[src/rtl/cp0_regfile.sv]
// CP0 architectural state fed by the WB pipe register.
// Count/Compare timer, interrupt request, mfc0 read port.
module cp0_regfile #(
  parameter logic [31:0] EX_ENTRY     = 32'hBFC0_0380,
  parameter logic [31:0] RESET_STATUS = 32'h0040_0000
) (
  input  logic        clk,
  input  logic        resetn,
  input  logic        cp0_we,
  input  logic [4:0]  cp0_rdc,
  input  logic [31:0] cp0_data,
  input  logic        ex_wb,
  input  logic        eret_flush,
  input  logic        branch_delay_wb,
  input  logic [31:0] pc,
  input  logic [4:0]  ex_code,
  input  logic [31:0] badvaddr_in,
  input  logic [5:0]  ext_int,
  input  logic [4:0]  cp0_raddr,
  output logic [31:0] cp0_rdata,
  output logic [31:0] epc,
  output logic [31:0] ex_entry,
  output logic        status_exl,
  output logic        int_req
);

  localparam logic [4:0] R_BADV  = 5'd8;
  localparam logic [4:0] R_COUNT = 5'd9;
  localparam logic [4:0] R_CMP   = 5'd11;
  localparam logic [4:0] R_SR    = 5'd12;
  localparam logic [4:0] R_CAUSE = 5'd13;
  localparam logic [4:0] R_EPC   = 5'd14;

  logic [31:0] badvaddr;
  logic [31:0] count;
  logic [31:0] compare;
  logic [31:0] epc_q;
  logic        tick;
  logic [7:0]  sr_im;
  logic        sr_exl;
  logic        sr_ie;
  logic        cr_bd;
  logic        cr_ti;
  logic [5:0]  cr_ip_hw;
  logic [1:0]  cr_ip_sw;
  logic [4:0]  cr_exc;

  logic wr;
  logic eret;
  logic wr_count;
  logic wr_cmp;
  logic wr_sr;
  logic wr_cause;
  logic wr_epc;
  logic adex;

  // mtc0 and eret are dropped when an exception commits
  always_comb begin
    wr       = cp0_we & ~ex_wb;
    eret     = eret_flush & ~ex_wb;
    wr_count = wr & (cp0_rdc == R_COUNT);
    wr_cmp   = wr & (cp0_rdc == R_CMP);
    wr_sr    = wr & (cp0_rdc == R_SR);
    wr_cause = wr & (cp0_rdc == R_CAUSE);
    wr_epc   = wr & (cp0_rdc == R_EPC);
    adex     = ex_wb &
               ((ex_code == 5'h04) |
                (ex_code == 5'h05));
  end

  // Count runs at half the clock rate
  always_ff @(posedge clk or negedge resetn) begin
    if (!resetn) begin
      tick  <= 1'b0;
      count <= '0;
    end else begin
      tick <= ~tick;
      if (wr_count)
        count <= cp0_data;
      else if (tick)
        count <= count + 32'd1;
    end
  end

  // Compare and the sticky timer interrupt
  always_ff @(posedge clk or negedge resetn) begin
    if (!resetn) begin
      compare <= '0;
      cr_ti   <= 1'b0;
    end else begin
      if (wr_cmp) begin
        compare <= cp0_data;
        cr_ti   <= 1'b0;
      end else if (count == compare) begin
        cr_ti <= 1'b1;
      end
    end
  end

  // Status: IM, EXL, IE
  always_ff @(posedge clk or negedge resetn) begin
    if (!resetn) begin
      sr_im  <= RESET_STATUS[15:8];
      sr_exl <= RESET_STATUS[1];
      sr_ie  <= RESET_STATUS[0];
    end else begin
      if (wr_sr) begin
        sr_im <= cp0_data[15:8];
        sr_ie <= cp0_data[0];
      end
      if (ex_wb)
        sr_exl <= 1'b1;
      else if (eret)
        sr_exl <= 1'b0;
      else if (wr_sr)
        sr_exl <= cp0_data[1];
    end
  end

  // Cause: pending lines, BD and ExcCode
  always_ff @(posedge clk or negedge resetn) begin
    if (!resetn) begin
      cr_ip_hw <= '0;
      cr_ip_sw <= '0;
      cr_bd    <= 1'b0;
      cr_exc   <= '0;
    end else begin
      cr_ip_hw <= {ext_int[5] | cr_ti, ext_int[4:0]};
      if (wr_cause)
        cr_ip_sw <= cp0_data[9:8];
      if (ex_wb) begin
        cr_exc <= ex_code;
        if (!sr_exl)
          cr_bd <= branch_delay_wb;
      end
    end
  end

  // EPC is frozen while already at exception level
  always_ff @(posedge clk or negedge resetn) begin
    if (!resetn) begin
      epc_q <= '0;
    end else if (ex_wb) begin
      if (!sr_exl)
        epc_q <= branch_delay_wb ? pc - 32'd4 : pc;
    end else if (wr_epc) begin
      epc_q <= cp0_data;
    end
  end

  // BadVAddr only captures address errors
  always_ff @(posedge clk or negedge resetn) begin
    if (!resetn)
      badvaddr <= '0;
    else if (adex)
      badvaddr <= badvaddr_in;
  end

  // mfc0 read mux
  always_comb begin
    cp0_rdata = '0;
    case (cp0_raddr)
      R_BADV:  cp0_rdata = badvaddr;
      R_COUNT: cp0_rdata = count;
      R_CMP:   cp0_rdata = compare;
      R_SR:    cp0_rdata = {9'b0, 1'b1, 6'b0,
                            sr_im, 6'b0,
                            sr_exl, sr_ie};
      R_CAUSE: cp0_rdata = {cr_bd, cr_ti, 14'b0,
                            cr_ip_hw, cr_ip_sw,
                            1'b0, cr_exc, 2'b0};
      R_EPC:   cp0_rdata = epc_q;
      default: cp0_rdata = '0;
    endcase
  end

  // Side outputs to fetch/decode
  always_comb begin
    epc        = epc_q;
    ex_entry   = EX_ENTRY;
    status_exl = sr_exl;
    int_req    = (|({cr_ip_hw, cr_ip_sw} & sr_im))
                 & sr_ie & ~sr_exl;
  end

endmodule

[config.mk]
export PLATFORM = asap7
export DESIGN_NAME = cp0_regfile
export DESIGN_NICKNAME = d
export VERILOG_FILES = /design/src/rtl/cp0_regfile.sv
export SDC_FILE = /design/constraint.sdc
export NUM_CORES = 1
export LEC_CHECK = 0
export BUFFER_PORTS_ARGS = -buffer_cell BUFx4_ASAP7_75t_R
export CAP_MARGIN = 20
export CELL_PAD_IN_SITES_DETAIL_PLACEMENT = 1
export CELL_PAD_IN_SITES_GLOBAL_PLACEMENT = 2
export CORE_MARGIN = 1
export CORE_UTILIZATION = 34
export CORNER = TC
export DETAILED_ROUTE_END_ITERATION = 7
export GPL_TIMING_DRIVEN = 0
export PLACE_DENSITY_LB_ADDON = 0.1
export SYNTH_ARGS = -nofsm -noshare
export SYNTH_HDL_FRONTEND = slang
export SYNTH_SLANG_ARGS = --single-unit
[constraint.sdc]
# times in ps, capacitances in fF
create_clock -name clk -period 337 [get_ports clk]
set_input_delay 33.7 -clock clk [delete_from_list [all_inputs] [get_ports clk]]
set_output_delay 33.7 -clock clk [all_outputs]
set_load 5 [all_outputs]
-- Word-level counts from Yosys, hierarchy flattened
Index checks and enable logic that the tools add are counted.
- add/subtract/negate cells: 2
- equality and inequality tests: 15
- muxes and demuxes: 12
- bitwise gates (word level): 16
- reduce and logical (&&, ||, !) cells: 7
- operators by type and width (cell ; number):
    $mux W32 ; 6
    $pmux W32 S6 ; 1
    $eq A5 B4 Y1 const B ; 11
    $add A32 B1 Y32 const B ; 1
    $eq A32 B32 Y1 ; 1
    $sub A32 B3 Y32 const B ; 1
    $and A1 B1 Y1 ; 10
    $eq A5 B3 Y1 const B ; 2
    $and A8 B8 Y8 ; 1
    $reduce_or A8 Y1 ; 1
    $reduce_bool A2 Y1 ; 3
    $mux W1 ; 5
    $reduce_and A2 Y1 ; 2
    $not A1 Y1 ; 3
    $reduce_bool A3 Y1 ; 1
    $ne A2 B2 Y1 const B ; 1
    $or A1 B1 Y1 ; 2
- register bits: 154
- bits of input ports: 123

-- Depth between registers and ports, before layout
- depth after elaboration: 6
- mapped depth: 8
- gate-level depth less buffers: 6

-- Least setup slack after synthesis
No wires, ideal clock.
- kind: reg2reg
- start point: register count[9]
- end point: register count[21]
- data arrival time: 330.4 ps
- setup slack: -2.0 ps
- cell stages (with the launch flop): 7
- cell sequence: DFFASRHQNx1 > OR5x1 > OR3x2 > OR4x1 > OR4x1 > OA211x2 > AO221x2
- cells in the longest elaborated chain, start to end: 3
- ends and longest elaborated chain (item ; RTL line ; RTL):
    start: declaration ; 35 ; logic [31:0] count;
    start signal: assignment ; 79 ; count <= cp0_data;
    start signal: assignment ; 81 ; count <= count + 32'd1;
    $add A32 B1 Y32 ; 81 ;
    $mux W32 ; 80 ; else if (tick)
    $mux W32 ; 78 ; if (wr_count)
No other way between the ends. The select of a mux whose other input is x is not followed.
A chain may end at the register's enable or synchronous reset.

-- Final worst setup path
Same ends and word-level chain as after synthesis.

==> flow_metrics.tcl <==
set metrics [dict create \
    finalPower_uw 1870 \
    rsz0062_at_grt "true" \
    cts_num_sinks 154 \
    floorplan.initialDensity 0.343 \
    worstSetupStartpoint "count[9]$_DFFE_PN0P_" \
    final_hold_viol_count 0 \
    insertion_delay_ps 90 \
    max_stage_delay_ps 66 \
    fp.dieW_um 22.1 \
    slew_viol_final 0 \
    critPathArrivalTime_ps 420 \
    setup_viol 1 \
    place_congestion 0.589 \
    hold_start "badvaddr_in[6]" \
    grt_pass1_vias 11379 \
    drtIter0Drc 314 \
    ant_nets 0 \
    synth_top_area_frac 0.425 \
    crit_fanout 7 \
    leakage_uw 0.153 \
    fillers 2750 \
    finalCriticalPeriod_ps 339 \
    critPathSlowestCell "DFFASRHQNx1" \
    cts.path.max_buffers 2 \
    coreArea_um2 400 \
    critical_path_class "register to register" \
    post_route_cells_drive_above_1_share 0.465 \
    async_flop_share 1.00 \
    final_cell_mix "BUFx2, BUFx4, TIEHIx1" \
    grt_pass1_wl_mm 7.25 \
    final_common_cell "BUFx2" \
    ys_ff_latch 154 \
    synth.avg_cell_area_um2 0.145 \
    syn_inst 949 \
    diodes 0 \
    critical_path_required_ps 418 \
    row_count 74 \
    maxCapViolCount 0 \
    netlist_area_um2 137 \
    fin_ws_ps -2.29 \
    clkTransAtPathRegs_ps 18 \
    ir_worst_vdd_uv 3460 \
    grt_max_degree 55 \
    port_buffers 188 \
    seq_area_frac_synth 0.425 \
    synth_top_cell_by_area "DFFASRHQNx1" \
    synth_warnings 1 \
    synth_area_leaders "DFFASRHQNx1, AO21x1, XOR2x2" \
    clock-root-buffer "BUFx4" \
    crit_path_end_kind "register" \
    relSlewSlack 0.619 \
    drcViolationCount 0 \
    overflow 0 \
    hp-class "primary input to register" \
    syn_to_final_growth_pct 40.3 \
    cellPowerDensity_nw_per_um2 9720 \
    worstPathCellList "OR5x1 > OR3x2 > OR4x1 > OR4x1 > OA211x2 > AO221x2" \
    violations "negative setup slack" \
    dp_hpwl_mm 3.79 \
    viasPerCell 7.25 \
    final.period_utilization 1.01 \
    wl_per_cell_um 3.01 \
    routed_wl_mm 5.22 \
    cts_tree "done" \
    die_h_um 22.1 \
    status "complete, but fails checks" \
    clock_skew_ps 6.35 \
    dieArea_um2 488 \
    final_cell_area_um2 193 \
    placed_area_um2 170 \
    first_pass_iters 5 \
    htree_num_levels 4 \
    worstMarginPinSlew_ps 122 \
    r2r_start "count[9]$_DFFE_PN0P_" \
    dr_total_vias 12585 \
    synth.distinct_cells 34 \
    crit_top_cell "OR4x1" \
    critPathLaunchType "register" \
    clock.fmax_mhz 2950 \
    numCtsBuffers 17 \
    pin_count 221 \
    grtUsageTotal 0.127 \
    synth_ff_type "DFFASRHQNx1" \
    nNetsFinal 1699 \
]
path summary, 6_finish.rpt:
path                                                  to  slack (ps)  cells past startpoint
min in group asynchronous       badvaddr[23]$_DFFE_PN0P_          20                      6
worst max register to register     count[21]$_DFFE_PN0P_          -2                      6
worst max-delay path               count[21]$_DFFE_PN0P_          -2                      6
max in group asynchronous           sr_im[1]$_DFFE_PN0P_         222                      7
worst min register to register        epc[9]$_DFFE_PN0P_          67                      1
worst min-delay path             badvaddr[6]$_DFFE_PN0P_           5                      4
cells in the mapped netlist (19+ instances only):
cell / count
OR2x2: 21
AND2x2: 24
OA21x2: 23
NOR2x1: 81
XOR2x2: 47
OA22x2: 37
DFFASRHQNx1: 154
OR3x1: 51
AND3x1: 26
INVx1: 64
BUFx2: 89
AO21x1: 113
OAI21x1: 19
OAI22x1: 32
OR4x1: 26
NAND2x1: 44
routing by layer:
metal  up-vias  routed length, um  GRT usage
M7           -                  0          0
M6           0                  0          0
M5           0                132     0.0233
M4         147                518     0.0433
M3         804               2520      0.255
M2        7249               2050      0.298
M1        4385                  -          -
per-stage QoR:
| step | setup slack [ps] | utilization | hold slack (ps) | instances | TNS [ps] |
|---|---|---|---|---|---|
| floorplan | 1.18 | - | 12.5 | 1133 | 0 |
| global placement | -29.3 | 0.422 | 46.3 | 1469 | -369 |
| detailed placement | -29.1 | 0.424 | 46.2 | 1471 | -366 |
| CTS | -7.99 | 0.474 | 0.175 | 1700 | -12.9 |
| global route | -6.30 | 0.481 | 0.0110 | 1737 | -11.3 |
| finish | -2.29 | 0.481 | 5.37 | 1737 | -2.29 |
critical path: cells and delay by family (launching register included):
| kind | cells | cell delay (ps) |
|---|---|---|
| compound gates | 2 | 71 |
| simple gates | 4 | 191 |
| flops | 1 | 66 |
cell families (layout without fill, tap and decap cells):
kind of cell,count (synthesis),count (layout),share of synthesized area
xor gates and xnor gates,65,65,0.0760
AOI/OAI and AO/OA,272,272,0.228
and+or+nand+nor,301,301,0.201
buffers and inverters,155,611,0.0694
other,2,186,0.000637
DFF,154,154,0.425
sequential cells by signal, indices dropped and copies added, names as in the netlist, 2 cells and up:
name,count
compare,32
cr_ip_hw,6
cr_ip_sw,2
cr_exc,5
epc,32
badvaddr,32
count,32
sr_im,8
cell type report:
type                    instances  area [um2]  area share
plain buffers                  89        6.50      0.0338
clock buffers                  18        3.57      0.0185
clock inverters                14        1.60     0.00833
inverters                      64        2.80      0.0145
multi-input cells             638        69.4       0.360
flip-flops and latches        154        58.4       0.303
well taps                     148        4.32      0.0224
tie cells                     186        8.14      0.0422
repair buffers                426        37.9       0.197
what timing repair did:
| item | in CTS | in global routing |
|---|---|---|
| cloned | 0 | 0 |
| setup buffers | 21 | 14 |
| endpoints found under the setup margin | 15 | 12 |
| hold endpoints to repair | 193 | 25 |
| pin swaps | 13 | 7 |
| hold buffers | 177 | 24 |
power breakdown:
group          total (uW)  leakage (uW)  internal, uW  switching, uW
Clock                 497       0.00707           244            253
Combinational         659         0.119           358            301
Sequential            715        0.0273           605            110
Total                1870         0.153          1210            664
Note: power is estimated with default switching activity, not from simulation.
